===== config.mk =====
export PLATFORM = asap7
export DESIGN_NAME = div_128_64
export DESIGN_NICKNAME = d
export VERILOG_FILES = /design/src/rtl/div_128_64.sv
export SDC_FILE = /design/constraint.sdc
export NUM_CORES = 1
export LEC_CHECK = 0
export BUFFER_PORTS_ARGS = -buffer_cell BUFx2_ASAP7_75t_R
export CORE_UTILIZATION = 27
export CORNER = TC
export CTS_CLUSTER_DIAMETER = 8
export DETAILED_ROUTE_END_ITERATION = 10
export GPL_TIMING_DRIVEN = 0
export SKIP_CTS_REPAIR_TIMING = 1
export SYNTH_ARGS = -nofsm -noshare
export SYNTH_HDL_FRONTEND = slang
export SYNTH_SLANG_ARGS = --single-unit

===== constraint.sdc =====
# times in ps, capacitances in fF
create_clock -name i_CLK -period 1310 [get_ports i_CLK]
set_input_delay 196.5 -clock i_CLK [delete_from_list [all_inputs] [get_ports i_CLK]]
set_output_delay 196.5 -clock i_CLK [all_outputs]
set_load 5 [all_outputs]

===== src/rtl/div_128_64.sv =====
// Radix-2 restoring unsigned divider: 2*WIDTH-bit dividend / WIDTH-bit divisor,
// one quotient bit per clock, valid/ready request and one-cycle result strobe.
module div_128_64 #(
    parameter int unsigned WIDTH = 64
) (
    input  logic                 i_CLK,
    input  logic                 i_RST,
    input  logic                 i_VALID,
    output logic                 o_READY,
    input  logic [2*WIDTH-1:0]   i_DIVIDEND,
    input  logic [WIDTH-1:0]     i_DIVISOR,
    output logic                 o_VALID,
    output logic [WIDTH-1:0]     o_QUOTIENT,
    output logic [WIDTH-1:0]     o_REMAINDER,
    output logic                 o_DIV_ZERO,
    output logic                 o_OVERFLOW
);

    localparam int unsigned CW = $clog2(WIDTH) + 1;

    typedef enum logic [1:0] {IDLE, CALC, DONE} state_t;

    state_t               state_q, state_d;
    logic [2*WIDTH:0]     prem_q, prem_d;
    logic [WIDTH-1:0]     divisor_q, divisor_d;
    logic [CW-1:0]        cnt_q, cnt_d;
    logic                 ready_q, ready_d;
    logic                 valid_q, valid_d;
    logic [WIDTH-1:0]     quo_q, quo_d;
    logic [WIDTH-1:0]     rem_q, rem_d;
    logic                 dz_q, dz_d;
    logic                 ov_q, ov_d;

    logic [2*WIDTH:0]     shifted;
    logic [WIDTH:0]       diff;
    logic [2*WIDTH:0]     step;

    always_comb begin
        state_d   = state_q;
        prem_d    = prem_q;
        divisor_d = divisor_q;
        cnt_d     = cnt_q;
        quo_d     = quo_q;
        rem_d     = rem_q;
        dz_d      = dz_q;
        ov_d      = ov_q;

        // Quotient bits enter at bit 0 while dividend bits move up into the remainder half.
        shifted = prem_q << 1;
        diff    = shifted[2*WIDTH:WIDTH] - {1'b0, divisor_q};
        if (shifted[2*WIDTH:WIDTH] >= {1'b0, divisor_q}) begin
            step = {diff, shifted[WIDTH-1:1], 1'b1};
        end else begin
            step = shifted;
        end

        case (state_q)
            IDLE: begin
                if (i_VALID) begin
                    if (i_DIVISOR == '0) begin
                        quo_d   = '1;
                        rem_d   = i_DIVIDEND[WIDTH-1:0];
                        dz_d    = 1'b1;
                        ov_d    = 1'b0;
                        state_d = DONE;
                    end else if (i_DIVIDEND[2*WIDTH-1:WIDTH] >= i_DIVISOR) begin
                        quo_d   = '1;
                        rem_d   = '0;
                        dz_d    = 1'b0;
                        ov_d    = 1'b1;
                        state_d = DONE;
                    end else begin
                        prem_d    = {1'b0, i_DIVIDEND};
                        divisor_d = i_DIVISOR;
                        cnt_d     = '0;
                        state_d   = CALC;
                    end
                end
            end
            CALC: begin
                prem_d = step;
                cnt_d  = cnt_q + 1'b1;
                if (cnt_q == CW'(WIDTH - 1)) begin
                    quo_d   = step[WIDTH-1:0];
                    rem_d   = step[2*WIDTH-1:WIDTH];
                    dz_d    = 1'b0;
                    ov_d    = 1'b0;
                    state_d = DONE;
                end
            end
            DONE:    state_d = IDLE;
            default: state_d = IDLE;
        endcase

        ready_d = (state_d == IDLE);
        valid_d = (state_d == DONE);
    end

    always_ff @(posedge i_CLK or posedge i_RST) begin
        if (i_RST) begin
            state_q   <= IDLE;
            prem_q    <= '0;
            divisor_q <= '0;
            cnt_q     <= '0;
            ready_q   <= 1'b1;
            valid_q   <= 1'b0;
            quo_q     <= '0;
            rem_q     <= '0;
            dz_q      <= 1'b0;
            ov_q      <= 1'b0;
        end else begin
            state_q   <= state_d;
            prem_q    <= prem_d;
            divisor_q <= divisor_d;
            cnt_q     <= cnt_d;
            ready_q   <= ready_d;
            valid_q   <= valid_d;
            quo_q     <= quo_d;
            rem_q     <= rem_d;
            dz_q      <= dz_d;
            ov_q      <= ov_d;
        end
    end

    assign o_READY     = ready_q;
    assign o_VALID     = valid_q;
    assign o_QUOTIENT  = quo_q;
    assign o_REMAINDER = rem_q;
    assign o_DIV_ZERO  = dz_q;
    assign o_OVERFLOW  = ov_q;

endmodule


===== asap7_excerpts/config.mk =====
# Excerpt of asap7/config.mk
# The design's config.mk overrides what is set with ?=.
export DONT_USE_CELLS          = *x1p*_ASAP7* *xp*_ASAP7*
export DONT_USE_CELLS          += SDF* ICG*
export PLACE_DENSITY ?= 0.60
export MIN_ROUTING_LAYER       ?= M2
export MIN_CLK_ROUTING_LAYER   ?= M4
export MAX_ROUTING_LAYER       ?= M7

===== asap7_excerpts/tech.lef =====
# Excerpt of asap7/lef/asap7_tech_1x_201209.lef
LAYER M1
  TYPE ROUTING ;
  DIRECTION VERTICAL ;
  PITCH 0.036 ;
  WIDTH 0.018 ;
END M1
LAYER M2
  TYPE ROUTING ;
  DIRECTION HORIZONTAL ;
  WIDTH 0.018 ;
  PITCH 0.045 0.036 ;
END M2
LAYER M3
  TYPE ROUTING ;
  DIRECTION VERTICAL ;
  PITCH 0.036 ;
  WIDTH 0.018 ;
END M3
LAYER M4
  TYPE ROUTING ;
  DIRECTION HORIZONTAL ;
  PITCH 0.048 ;
  WIDTH 0.024 ;
END M4
LAYER M5
  TYPE ROUTING ;
  DIRECTION VERTICAL ;
  PITCH 0.048 ;
  WIDTH 0.024 ;
END M5
LAYER M6
  TYPE ROUTING ;
  DIRECTION HORIZONTAL ;
  PITCH 0.064 ;
  WIDTH 0.032 ;
END M6
LAYER M7
  TYPE ROUTING ;
  DIRECTION VERTICAL ;
  PITCH 0.064 ;
  WIDTH 0.032 ;
  TYPE ROUTING ;
  DIRECTION VERTICAL ;
END M7
# Excerpt of asap7/lef/asap7sc7p5t_28_R_1x_220121a.lef
SITE asap7sc7p5t
  CLASS CORE ;
  SIZE 0.054 BY 0.270 ;
END asap7sc7p5t

===== asap7_excerpts/setRC.tcl =====
# Excerpt of asap7/setRC.tcl
# Resistance in kohm and capacitance in fF, per um of wire. Final timing uses extracted values instead.
set_layer_rc -layer M2 -resistance 4.62311E-02 -capacitance 1.84542E-01
set_layer_rc -layer M3 -resistance 3.63251E-02 -capacitance 1.53955E-01
set_layer_rc -layer M4 -resistance 2.03083E-02 -capacitance 1.89434E-01
set_layer_rc -layer M5 -resistance 1.93005E-02 -capacitance 1.71593E-01
set_layer_rc -layer M6 -resistance 1.18619E-02 -capacitance 1.76146E-01
set_layer_rc -layer M7 -resistance 1.25311E-02 -capacitance 1.47030E-01
set_wire_rc -signal -resistance 3.23151E-02 -capacitance 1.73323E-01
set_wire_rc -clock -resistance 5.13971E-02 -capacitance 1.44549E-01

===== asap7_excerpts/cells.lib =====
/* An excerpt, not the whole library; the values are those that the flow read. It holds, for a
   selection of cell families, the type with the most instances after synthesis (run 1). Some cells
   of the worst setup path after synthesis (run 1) are included. Some of that path's arcs have their
   delay table, with only the index points near the path's slews and loads. Of an arc's conditions,
   only those that set its delay on the path are kept. All files have the units and conditions of
   the first. Everything else is left out. */
/* asap7/lib/NLDM/asap7sc7p5t_AO_RVT_TT_nldm_211120.lib.gz */
library (asap7sc7p5t_AO_RVT_TT_nldm_211120) {
  delay_model : table_lookup;
  capacitive_load_unit (1,ff);
  leakage_power_unit : "1pW";
  time_unit : "1ps";
  voltage_unit : "1V";
  nom_temperature : 25;
  nom_voltage : 0.7;
  operating_conditions (PVT_0P7V_25C) {
    process : 1;
    temperature : 25;
    voltage : 0.7;
  }
  lu_table_template (delay_template_7x7_x1) {
    variable_1 : input_net_transition;
    variable_2 : total_output_net_capacitance;
  }
  cell (AO21x1_ASAP7_75t_R) {
    area : 0.08748;
    leakage_power () {
      value : 121.333;
    }
    pin (Y) {
      direction : output;
      function : "(A1 * A2) + (B)";
      timing () {
        related_pin : "A1";
        timing_sense : positive_unate;
        timing_type : combinational;
        cell_fall (delay_template_7x7_x1) {
          index_1 ("5, 10");
          index_2 ("0.72, 1.44, 2.88");
          values ( \
            "19.7031, 22.7409, 27.9998", \
            "21.1685, 24.2102, 29.479" \
          );
        }
      }
    }
    pin (A1) {
      direction : input;
      capacitance : 0.556025;
    }
    pin (A2) {
      direction : input;
      capacitance : 0.57002;
    }
    pin (B) {
      direction : input;
      capacitance : 0.570737;
    }
  }
}
/* asap7/lib/NLDM/asap7sc7p5t_INVBUF_RVT_TT_nldm_220122.lib.gz */
library (asap7sc7p5t_INVBUF_RVT_TT_nldm_211120) {
  cell (INVx1_ASAP7_75t_R) {
    area : 0.04374;
    leakage_power () {
      value : 51.1588;
    }
    pin (Y) {
      direction : output;
      function : "!A";
    }
    pin (A) {
      direction : input;
      capacitance : 0.619928;
    }
  }
}
/* asap7/lib/NLDM/asap7sc7p5t_OA_RVT_TT_nldm_211120.lib.gz */
library (asap7sc7p5t_OA_RVT_TT_nldm_211120) {
  lu_table_template (delay_template_7x7_x1) {
    variable_1 : input_net_transition;
    variable_2 : total_output_net_capacitance;
  }
  cell (OA211x2_ASAP7_75t_R) {
    area : 0.11664;
    pin (Y) {
      direction : output;
      function : "(A1 * B * C) + (A2 * B * C)";
      timing () {
        related_pin : "B";
        timing_sense : positive_unate;
        timing_type : combinational;
        when : "(A1 * A2 * C)";
        cell_fall (delay_template_7x7_x1) {
          index_1 ("5, 10");
          index_2 ("1.44, 2.88");
          values ( \
            "35.09, 39.0991", \
            "36.8354, 40.8781" \
          );
        }
      }
    }
    pin (A1) {
      direction : input;
      capacitance : 0.488092;
    }
    pin (A2) {
      direction : input;
      capacitance : 0.516908;
    }
    pin (B) {
      direction : input;
      capacitance : 0.393812;
    }
    pin (C) {
      direction : input;
      capacitance : 0.404454;
    }
  }
}
/* asap7/lib/NLDM/asap7sc7p5t_SEQ_RVT_TT_nldm_220123.lib */
library (asap7sc7p5t_SEQ_RVT_TT_nldm_220123) {
  cell (DFFASRHQNx1_ASAP7_75t_R) {
    area : 0.37908;
    leakage_power () {
      value : 288.555;
    }
    pin (QN) {
      direction : output;
      function : "IQN";
    }
    pin (CLK) {
      direction : input;
      capacitance : 0.462899;
    }
    pin (D) {
      direction : input;
      capacitance : 0.561679;
    }
    pin (RESETN) {
      direction : input;
      capacitance : 0.73979;
    }
    pin (SETN) {
      direction : input;
      capacitance : 1.07945;
    }
    ff (IQN,IQNN) {
      clear : "!SETN";
      clocked_on : "CLK";
      next_state : "!D";
      preset : "!RESETN";
    }
  }
}
/* asap7/lib/NLDM/asap7sc7p5t_SIMPLE_RVT_TT_nldm_211120.lib.gz */
library (asap7sc7p5t_SIMPLE_RVT_TT_nldm_211120) {
  lu_table_template (delay_template_7x7_x1) {
    variable_1 : input_net_transition;
    variable_2 : total_output_net_capacitance;
  }
  cell (OR4x1_ASAP7_75t_R) {
    area : 0.10206;
    pin (Y) {
      direction : output;
      function : "(A) + (B) + (C) + (D)";
      timing () {
        related_pin : "D";
        timing_sense : positive_unate;
        timing_type : combinational;
        cell_fall (delay_template_7x7_x1) {
          index_1 ("5, 10, 20");
          index_2 ("0.72, 1.44, 2.88");
          values ( \
            "36.674, 40.7448, 47.3437", \
            "37.6846, 41.7428, 48.3407", \
            "39.549, 43.6281, 50.2253" \
          );
        }
      }
    }
    pin (A) {
      direction : input;
      capacitance : 0.596175;
    }
    pin (B) {
      direction : input;
      capacitance : 0.551855;
    }
    pin (C) {
      direction : input;
      capacitance : 0.547777;
    }
    pin (D) {
      direction : input;
      capacitance : 0.567232;
    }
  }
  cell (XOR2x2_ASAP7_75t_R) {
    area : 0.16038;
    pin (Y) {
      direction : output;
      function : "(A * !B) + (!A * B)";
      timing () {
        related_pin : "B";
        timing_sense : negative_unate;
        timing_type : combinational;
        when : "A";
        cell_fall (delay_template_7x7_x1) {
          index_1 ("5, 10");
          index_2 ("1.44, 2.88, 5.76");
          values ( \
            "26.5914, 29.5925, 34.7584", \
            "27.749, 30.7431, 35.9129" \
          );
        }
      }
    }
    pin (A) {
      direction : input;
      capacitance : 0.920837;
    }
    pin (B) {
      direction : input;
      capacitance : 0.972031;
    }
  }
}

# == After elaboration in Yosys (flattened, before gate mapping) ==
# Index checks and enable logic that the tools add are counted.
# totals
input_bits,195
latchBits,0
romBits,0
reg_bits,333
memories,0
out_inout_bits,132
ramBits,0
# classes
n_addsub,2
magnitude_cmp,2
n_reduce_logical,7
n_mux,33
bitwise,2
shifts,0
eq_ne,8
n_div,0
mul,0
# op_table
cell,n
128-bit two-way mux,4
64-bit two-way mux,8
128-bit case mux with 2 select lines,1
64-bit case mux with 2 select lines,2
65-bit by 64-bit >= comparator with 1-bit output,1
64-bit >= comparator,1
64-bit logical NOT,1
64-bit subtractor,1
7-bit two-way mux,3
7-bit case mux with 2 select lines,1
4-bit AND reduction,3
2-bit two-way mux,4
2-bit != test (second input constant),4
7-bit by 1-bit adder with 7-bit output (second input constant),1
7-bit by 6-bit == test with 1-bit output (second input constant),1
1-bit two-way mux,7
2-bit logical NOT,2
1-bit case mux with 2 select lines,2
2-bit case mux with 2 select lines,1
3-bit != test (second input constant),1
2-bit by 1-bit == test with 1-bit output (second input constant),1
2-bit == test (second input constant),1
1-bit NOT,2
2-bit nonzero test,1

# == Depth between registers and ports, before layout ==
# Gate-level depths: netlist (run 1).
# logic_depth
word_depth,6
ltp_mapped,14

# == Least setup slack after synthesis (run 1) ==
# Ideal clock, no wire load.
# synth_path
path_type,input to register
startpoint,input port i_DIVIDEND[117]
endpoint,register prem_q[10]
setup_ps,25.8
path_buffers,2
stages,12
arrival_time_ps,582.7
setup_slack_ps,701.5
required_ps,1284.2
cell_sequence,XOR2x2 OR4x1 OR4x1 OR4x1 OR4x2 OR4x1 OA22x2 BUFx12f BUFx12f AO21x1 OA211x2 AOI21x1
# synth_between
elab_chain_len,3
# synth_rtl
item,line_no,rtl
"start, declared",10,"input logic [2*WIDTH-1:0] i_DIVIDEND,"
64-bit >= comparator,66,end else if (i_DIVIDEND[2*WIDTH-1:WIDTH] >= i_DIVISOR) begin
2-bit != test (no line),-,
4-bit AND reduction (no line),-,
"end signal, assigned",113,prem_q <= prem_d;
"end, declared",24,"logic [2*WIDTH:0] prem_q, prem_d;"
# No other way between the ends.
# A chain may end at the register's enable or synchronous reset.

# == Worst setup path in the final report (run 1) ==
# layout_path
startpoint,input port i_DIVISOR[55]
endpoint,register prem_q[65]
# layout_between
elab_chain_len,3
# layout_rtl
item,line_no,rtl
"start, declared",11,"input logic [WIDTH-1:0] i_DIVISOR,"
64-bit >= comparator / 64-bit logical NOT (equally long branches),"66, 60",
2-bit != test (no line),-,
4-bit AND reduction (no line) *,-,
# Mark *: on every way between the ends. The rest lies on a longest branch, timed or not.

# == Use of the excerpt's cells after synthesis (run 1) ==
# synth_cells_by_type
lib_cell,n,total_area_um2
INVx1,422,18.458
DFFASRHQNx1,332,125.855
AO21x1,260,22.745
OA211x2,134,15.630
OR4x1,38,3.878
XOR2x2,25,4.010
other types (50),1618,182.717
total,2829,373.292

# == Slew, load and delay along the worst setup path after synthesis (run 1) ==
# Ideal clock, no wire load.
# synth_launch
path_type,input to register
input_arrival_ps,196.5
# synth_arcs
lib_cell,pins,edges,in_slew_ps,load_fF,arc_delay_ps,t_out_ps
XOR2x2,B to Y,rise to fall,0.0,0.55,23.6,220.1
OR4x1,C to Y,fall to fall,8.9,1.12,39.1,259.1
OR4x1,B to Y,fall to fall,16.9,0.57,36.0,295.1
OR4x1,D to Y,fall to fall,12.9,1.75,43.7,338.9
OR4x2,A to Y,fall to fall,21.3,3.64,50.7,389.6
OR4x1,A to Y,fall to fall,25.3,1.65,41.4,431.0
OA22x2,B2 to Y,fall to fall,20.7,4.66,38.3,469.3
BUFx12f,A to Y,fall to fall,22.6,16.23,26.4,495.7
BUFx12f,A to Y,fall to fall,15.4,5.47,19.9,515.6
AO21x1,A1 to Y,fall to fall,8.4,0.39,19.3,534.9
OA211x2,B to Y,fall to fall,8.3,1.13,35.4,570.3
AOI21x1,B to Y,fall to rise,14.5,0.56,12.5,582.7
# synth_path_end
arrival_time_ps,582.7
required_ps,1284.2
setup_slack_ps,701.5

==> results of run 1 <==
-- worst max path at each step --
| stage | from | to | slack, ps | cells past startpoint |
|---|---|---|---|---|
| after CTS | i_DIVISOR[55] | prem_q[65]$_DFFE_PP0P_ | 706 | 12 |
| after global placement | i_RST | o_READY$_DFF_PP1_ | 270 | 2 |
| after floorplan | i_RST | o_READY$_DFF_PP1_ | 482 | 1 |
| after detailed placement | i_DIVISOR[55] | o_REMAINDER[19]$_DFFE_PP0P_ | 594 | 13 |
| final | i_DIVISOR[55] | prem_q[65]$_DFFE_PP0P_ | 700 | 12 |
| after global routing | i_DIVISOR[55] | divisor_q[13]$_DFFE_PP0P_ | 693 | 13 |
-- through the flow --
step	power (mW)	setup WS, ps	util [%]
after floorplan	2.25	482	-
after global placement	2.63	270	30.7
after detailed placement	2.64	594	30.8
after CTS	2.98	706	31.9
after global routing	3.08	693	31.9
final	3.00	700	31.9
-- layout by cell type, fill, tap and decap left out, types with 25 or more instances in the layout --
master,n
NAND2x1,140
AND4x1,45
DFFASRHQNx1,332
OR3x1,99
AO21x1,260
XOR2x2,25
BUFx2,438
AO22x1,42
AOI22x1,26
XNOR2x2,105
AO221x1,43
TIEHIx1,332
AND3x1,88
OA211x2,134
AOI21x1,82
AOI211x1,37
AND2x2,164
BUFx16f,28
MAJx2,29
OA33x2,73
OR2x2,57
OR4x1,38
BUFx3,27
OA22x2,41
INVx1,421
OA21x2,217
-- registers in the layout (all words and copies together) (netlist names) --
signal / cells
state_q: 2
o_READY: 1
cnt_q: 7
divisor_q: 64
o_OVERFLOW: 1
o_DIV_ZERO: 1
o_QUOTIENT: 64
prem_q: 128
o_REMAINDER: 64
-- logic make-up (layout without fill, tap and decap cells) --
logic type	Yosys count	count (layout)	synth area share, %
buf+inv	582	970	8.77
fa+ha+maj	31	31	1.11
xor+xnor	132	132	5.68
flops	332	332	33.7
other cells	1	332	0.0117
simple gates	704	704	17.5
compound gates	1047	1047	33.2
-- power breakdown --
| group | internal (mW) | leakage, nW | switching, mW | total [mW] |
|---|---|---|---|---|
| Clock | 0.181 | 20.5 | 0.158 | 0.338 |
| Sequential | 0.528 | 62.0 | 0.145 | 0.674 |
| Combinational | 0.913 | 240 | 1.08 | 1.99 |
-- per-layer routing --
layer | up-vias | part of all wire [%]
M5 | 22 | 5.2
M6 | 4 | 0.11
M3 | 2764 | 45
M1 | 11200 | -
M7 | - | 0.15
M2 | 18600 | 34
M4 | 384 | 16
-- worst max-delay path, cell delays in order --
cell and delay, ps:
BUFx2 23, XOR2x1 27, OR4x1 41, OR4x1 39
OR4x1 56, OR4x2 59, OR4x1 44, OAI22x1 32
OA21x2 40, BUFx2 46, BUFx3 50, OA21x2 33
-- layout make-up --
| type | count | area, um^2 | share of cell area (%) |
|---|---|---|---|
| multi-input cells | 1914 | 215 | 48.9 |
| clock inverters | 23 | 5.28 | 1.20 |
| repair buffers | 330 | 25.5 | 5.81 |
| well taps | 343 | 10.0 | 2.28 |
| inverters | 423 | 18.6 | 4.24 |
| clock buffers | 35 | 10.1 | 2.31 |
| tie cells | 332 | 14.5 | 3.31 |
| flip-flops and latches | 332 | 126 | 28.7 |
| plain buffers | 159 | 14.2 | 3.24 |
==> run metrics, run 1 <==
Avg Cell Area, Syn between 0.1 and 0.15 um^2; FFs w/ async S/R, synth between 90% and 100%; M4 WL between 2 and 2.5 mm; Clock Path Buffers 3; worst r2r dst o_REMAINDER[34]$_DFFE_PP0P_; skew final between 15 and 20 ps; Die ar. 1540 um^2; DR vias/cell 8.47; gr busiest metal M2; die height 39.2 um; Reg2Reg Setup Slack between 700 and 800 ps; placed inst area approximately 420 um^2; share of layout cells above drive strength 1 between 40% and 50%; vias in the first global route around 27,000; final hold violation count 0; Hold Path Cell Cnt 1; clk sink count ~330; critical path class input port to register; fin cells between 3,000 and 4,000; I/O pins about 330; max cap viols 0; largest net degree at the start of global routing 80; GRT Overall Usage 10.8%; total number of vias approximately 33,000; M3 routed WL between 6 and 7 mm; FILL cells between 6,000 and 7,000; fin crit period between 600 and 700 ps; grt M2 use roughly a quarter; final-stage net count roughly 3,700; most common cell in the netlist INVx1; fin area 439 um^2; Min-Delay Path Class register to register; layout overhead on the synthesized area 17.5%; depth of the most critical reg-to-reg path 12; f_max between 1.5 and 2 GHz; Yosys cell types 56; area share of the largest cell type after synthesis between 30% and 40%; Main synth FF type DFFASRHQNx1; drt initial violations just under 1,000; Slew HR about 15%; type of origin of the critical path input port; Clock Latency Late Sink roughly 120 ps; hold_ws 51.4 ps; port buffer count between 300 and 400; DRT M2 WL slightly below 5 mm; hpwl dp roughly 12 mm; Gate Count Post-Synth between 2,000 and 3,000; P_leak around 320 nW; Overflow after GRT 0; unrepaired setup endpoints after global routing false; post-synth top area cell DFFASRHQNx1; Endpoint, Worst Hold prem_q[35]$_DFFE_PP0P_; GRT M3 Usage about a fifth; Initial DRT Pass Iterations 4; Diodes inserted 0; maximum VDD drop approximately 2300 uV; commonest cells in the netlist 422 x INVx1, 332 x DFFASRHQNx1, 260 x AO21x1, 217 x OA21x2, 164 x AND2x2; min-delay src prem_q[34]$_DFFE_PP0P_; Least-Margin Pin Slew 272 ps; critical path arrival between 600 and 700 ps; Root Buffer BUFx8; largest cells by area after synthesis DFFASRHQNx1 34%, AO21x1 6.1%, OA21x2 5.9%; Final Slew Violations 0; r2r startpoint divisor_q[21]$_DFFE_PP0P_; global-route wire length before repair 19.5 mm; grt M4 use about 5.2%; CTS Buf Count 31; P per Cell Area roughly 7000 nW/um^2; final setup fails 0; Req. time, crit path ~1400 ps; gpl congestion between 0.6 and 0.7; Period Utilization, post-route 46.6%; routed wire length per instance roughly 3.7 um; starting density of the core 27.2%; Worst Path Max Fanout 10; Synth warnings 1; Seq/Total Area, Yosys between 30 and 40%; Synth Register Bits about 330; H-tree levels 1; die width slightly below 40 um; Worst-path clk slew 16 ps; core footprint about 1400 um^2; Inst Count DP 3,833; std cell rows 137; status complete, no violations; drt drc 0; CP endpoint kind register; Antenna Nets Post-Route 0; CTS tree built; Syn Std Cell Area roughly 370 um^2; routed wire length 14.3 mm; Fin Setup TNS 0 ps
Note: power is estimated with default switching activity, not from simulation.
==> run 2, diff against run 1 <==
Clock period 1310 ps to 555 ps, I/O delays scaled along.
==> run 2 against run 1 <==
  * Final area is 1.2% higher
  * Critical path depth unchanged
  * Global-route usage about the same
  * Clock skew decreased by 7.9 ps
  * Clock power grew to 2.5 times the previous value
  * Hold slack got worse by 38 ps
  * Critical path type is now register to register
  * Largest cell class unchanged
  * Highest routed layer unchanged
==> run metrics, run 2 (same netlist as run 1, synthesis figures left out) <==
status complete, no violations; Inst Count DP 3,832 (-0.026%); routed wire length per instance 3.64 um (-1.1%); share of layout cells above drive strength 1 41.4% (+0.72 points); vias in the first global route 27,500 (+0.37%); maximum VDD drop 4950 uV (+110%); fin crit period between 500 and 600 ps; clk sink count 332 (unchanged); Initial DRT Pass Iterations 4 (unchanged); crit-path most repeated cell AND4x1; total number of vias 33,000 (+0.021%); core footprint 1370 um^2 (unchanged); Worst-path clk slew 15 ps (-2 ps); hold_ws 13.6 ps (-37.8 ps); Clock Latency Late Sink 97 ps (-19 ps); Final Slew Violations 0 (unchanged); CP endpoint kind register; critical path class register to register; Die ar. 1540 um^2 (unchanged); I/O pins 327 (unchanged); fin area 444 um^2 (+1.2%); final hold violation count 0 (unchanged); Period Utilization, post-route 99.8%; f_max ~1.8 GHz; skew final 10.4 ps (-7.87 ps); Buf/Inv on CP 2 (-1); Antenna Nets Post-Route 0 (unchanged); Slew HR 17.2% (+2.2 points); hpwl dp 11.7 mm (-0.58%); H-tree levels 2 (+1); Worst Path Max Fanout 7 (-3); largest net degree at the start of global routing 111 (+39%); Min-Delay Path Class input port to register; Fin Setup TNS 0 ps (unchanged); CP max-delay cell DFFASRHQNx1; max FFs per register 128 (unchanged); starting density of the core 27.2% (unchanged); Diodes inserted 0 (unchanged); Place WS -47.5 ps (-641 ps); global-route wire length before repair 19.4 mm (-0.49%); CTS Buf Count 35 (+13%); DR vias/cell 8.39 (-1.0%); Req. time, crit path 626 ps (-768 ps); Clock Path Buffers 3 (unchanged); post-route setup slack 1.37 ps (-699 ps); die height 39.2 um (unchanged); critical path arrival 625 ps (-70 ps); GRT Overall Usage 10.7% (-0.020 points); r2r startpoint divisor_q[51]$_DFFE_PP0P_; P_leak 328 nW (+1.9%); drt drc 0 (unchanged); fin cells 3,931 (+1.0%); layout overhead on the synthesized area 18.9%; drt initial violations 814 (-17%); type of origin of the critical path register; Least-Margin Pin Slew 265 ps (-7.10 ps); die width 39.2 um (unchanged); routed wire length 14.3 mm (-0.13%); most frequent cells in the layout 439 x BUFx2, 421 x INVx1, 332 x DFFASRHQNx1, 332 x TIEHIx1, 260 x AO21x1; Crit path max-delay family simple AND/OR/NAND/NOR gates; gpl congestion 0.681 (+1.2%); worst stage delay on the critical path 81 ps (+21 ps); final setup fails 0 (unchanged); register bank with the most flops prem_q; final-stage net count 3,758 (+1.0%); Overflow after GRT 0 (unchanged); Root Buffer BUFx8; min-delay src i_DIVISOR[36]; std cell rows 137 (unchanged); placed inst area 423 um^2 (about the same); port buffer count 326 (unchanged); most common cell after layout, fill and taps aside BUFx2; P per Cell Area 16,200 nW/um^2 (+140%); max cap viols 0 (unchanged); CTS tree built; critical path, cell by cell XNOR2x2, AND4x1, AND5x1, AND4x1, AND5x2, OR4x1, BUFx6f, AOI211x1, NOR2x2, BUFx3, AND4x1, OA31x2; Worst setup startpoint divisor_q[51]$_DFFE_PP0P_
==> run 2: cell type report <==
type | count | area, um^2
sequential | 332 | 126
tap | 343 | 10.0
buffer | 159 | 14.2
fill | 6645 | 930
tie | 332 | 14.5
clock inverter | 24 | 6.47
inverter | 423 | 18.7
clock buffer | 39 | 11.2
multi-input combinational | 1914 | 215
timing repair buffer | 365 | 28.3
==> run 2: where the power goes <==
group          internal (mW)  total, mW  switching (mW)
Combinational           2.20       4.76            2.56
Sequential              1.25       1.58           0.333
Clock                  0.469      0.858           0.389
==> run 2: path summary, 6_finish.rpt <==
| kind | slack, ps | end | cells after the start |
|---|---|---|---|
| setup / recovery | 1 | o_REMAINDER[54]$_DFFE_PP0P_ | 12 |
| setup reg to reg | 1 | o_REMAINDER[54]$_DFFE_PP0P_ | 12 |
| max in group asynchronous | 294 | prem_q[104]$_DFFE_PP0P_ | 5 |
| min in group asynchronous | 17 | o_QUOTIENT[12]$_DFFE_PP0P_ | 3 |
| hold reg to reg | 54 | prem_q[35]$_DFFE_PP0P_ | 1 |
| hold / removal | 14 | divisor_q[36]$_DFFE_PP0P_ | 2 |
==> run 2: through the flow <==
step | util (%) | power [mW]
final | 32.3 | 7.20
after global placement | 30.7 | 6.21
after detailed placement | 30.8 | 6.23
after global routing | 32.3 | 7.39
after floorplan | - | 5.32
after CTS | 32.1 | 7.08
==> run 2: worst register-to-register path, delay by kind of cell (launching register included) <==
kind / cells / stage delay [ps]
AND/OR/NAND/NOR: 7 / 294
buffers and inverters: 2 / 56
XOR/XNOR: 1 / 42
AO/OA/AOI/OAI: 2 / 58
flip-flops: 1 / 81
==> run 2: metal layers <==
metal	part of all wire [%]	track usage, %	wire, um
M4	15	5.17	2200
M6	0.042	0	6
M3	45	20.3	6400
M7	0.028	0	4
M2	35	23.9	4950
M5	5.3	3.46	762
==> run 3, diff against run 2 <==
Settings changed: CTS_BUF_LIST from default to BUFx4_ASAP7_75t_R BUFx8_ASAP7_75t_R.
==> run 3 against run 2 <==
  * The run now ends with max-slew violations unresolved
  * Sequential cell count is the same
  * Fmax grew 0.45%
  * Critical path depth is the same
  * Setup slack gained 2.5 ps
  * Clock power shrank 21%
  * Sequential power is essentially flat
  * Via count grew 0.71%
  * Critical path type unchanged
==> run metrics, run 3 (same netlist as run 1, synthesis figures left out) <==
max FFs per register 128 (unchanged); placed inst area 423 um^2 (unchanged); M4 WL 2.21 mm (+0.32%); GRT Overall Usage 10.8% (+0.022 points); Antenna Nets Post-Route 0 (unchanged); Overflow after GRT 0 (unchanged); Final Core Density 31.9% (-0.40 points); Die ar. 1540 um^2 (unchanged); failing checks max-slew violations; die width 39.2 um (unchanged); starting density of the core 27.2% (unchanged); Diodes inserted 0 (unchanged); Least-Margin Pin Slew 322 ps (+56.8 ps); total number of vias 33,200 (+0.71%); P_leak 321 nW (-2.1%); drt initial violations 746 (-8.4%); type of origin of the critical path register; I/O pins 327 (unchanged); final-stage net count 3,766 (+0.21%); highest routed layer M6; Period Utilization, post-route 99.3% (-0.45 points); status finished with violations; CTS tree built; fin area 439 um^2 (-1.2%); hpwl dp 11.7 mm (unchanged); final hold violation count 0 (unchanged); std cell rows 137 (unchanged); Place WS -47.5 ps (unchanged); routed wire length per instance 3.63 um (-0.29%); Slew HR -0.536% (-18 points); critical path arrival 621 ps (-4 ps); Initial DRT Pass Iterations 6 (+2); Worst Path Max Fanout 10 (+3); DR vias/cell 8.41 (+0.25%); most frequent cells in the layout 437 x BUFx2, 421 x INVx1, 332 x DFFASRHQNx1, 332 x TIEHIx1, 260 x AO21x1; hold_ws 9.17 ps (-4.42 ps); H-tree levels 2 (unchanged); max cap viols 0 (unchanged); CTS Buf Count 46 (+31%); post-route setup slack 3.87 ps (+2.50 ps); routed wire length 14.3 mm (+0.17%); clk sink count 332 (unchanged); most common cell after layout, fill and taps aside BUFx2; Req. time, crit path 625 ps (about the same); Worst-path clk slew 17 ps (+2 ps); critical path class register to register; layout overhead on the synthesized area 17.5%; core footprint 1370 um^2 (unchanged); drt drc 0 (unchanged); largest net degree at the start of global routing 111 (unchanged); Root Buffer BUFx8; P per Cell Area 16,000 nW/um^2 (-1.4%); unrepaired setup endpoints after global routing false; global-route wire length before repair 19.4 mm (+0.22%); vias in the first global route 27,500 (+0.30%); Clock Path Buffers 3 (unchanged); share of layout cells above drive strength 1 41.7% (+0.26 points); fin crit period 551 ps (-2.50 ps); critical path, cell by cell XNOR2x2, AND4x2, AND4x2, AND3x1, AND5x2, OR4x1, BUFx6f, AOI211x1, NOR2x2, BUFx6f, AO32x1, OA22x2; Min-Delay Path Class input port to register; Final Slew Violations 7 (+7); f_max 1.81 GHz (+0.45%); CP endpoint kind register; maximum VDD drop 5020 uV (+1.5%); CP max-delay cell DFFASRHQNx1; worst stage delay on the critical path 80 ps (about the same); Fin Setup TNS 0 ps (unchanged); port buffer count 326 (unchanged); die height 39.2 um (unchanged); final setup fails 0 (unchanged); DRT M2 WL 4.94 mm (-0.18%); gpl congestion 0.681 (unchanged); Clock Latency Late Sink 94 ps (-4 ps); M3 routed WL 6.37 mm (-0.34%); skew final 8.57 ps (-1.82 ps); register bank with the most flops prem_q
==> run 3: metrics by stage <==
stage | std cells | power (mW)
2_1_floorplan | 3160 | 5.32
3_3_place_gp | 3829 | 6.21
3_5_place_dp | 3832 | 6.23
4_1_cts | 3916 | 6.90
5_1_grt | 3949 | 7.21
6_report | 3949 | 7.02
==> run 3: where the power goes <==
group | internal, mW | switching, mW | total, mW
sequential | 1.25 | 0.334 | 1.58
combinational | 2.20 | 2.56 | 4.76
clock | 0.375 | 0.302 | 0.677
==> run 3: worst paths after layout <==
path,start,end,slack (ps),cells after the start
max reg2reg,divisor_q[27]$_DFFE_PP0P_,prem_q[96]$_DFFE_PP0P_,4,12
min reg2reg,prem_q[34]$_DFFE_PP0P_,prem_q[35]$_DFFE_PP0P_,55,1
min in group asynchronous,i_RST,o_QUOTIENT[12]$_DFFE_PP0P_,20,3
max,divisor_q[27]$_DFFE_PP0P_,prem_q[96]$_DFFE_PP0P_,4,12
min,i_VALID,o_READY$_DFF_PP1_,9,2
max in group asynchronous,i_RST,o_REMAINDER[40]$_DFFE_PP0P_,300,5
==> run 3: layout make-up <==
class / count / area, um^2
Sequential cell: 332 / 126
Timing Repair Buffer: 362 / 28.1
Clock buffer: 63 / 10.4
Fill cell: 6689 / 936
Buffer: 159 / 14.2
Tap cell: 343 / 10.0
Inverter: 423 / 18.7
Clock inverter: 21 / 2.10
Multi-Input combinational cell: 1914 / 215
Tie cell: 332 / 14.5
==> run 3: per-layer routing <==
| layer | GRT usage (%) | vias up |
|---|---|---|
| M6 | 0 | 0 |
| M1 | - | 11300 |
| M7 | 0 | - |
| M3 | 20.2 | 2758 |
| M2 | 24.0 | 18700 |
| M5 | 3.64 | 6 |
| M4 | 5.18 | 406 |
==> run 3: critical path: cells and delay by family, from the launching register on <==
kind | cells | cell delay (ps)
AO/OA/AOI/OAI | 3 | 98
buffers and inverters | 2 | 53
flip-flops | 1 | 80
XOR/XNOR | 1 | 45
AND/OR/NAND/NOR | 6 | 241
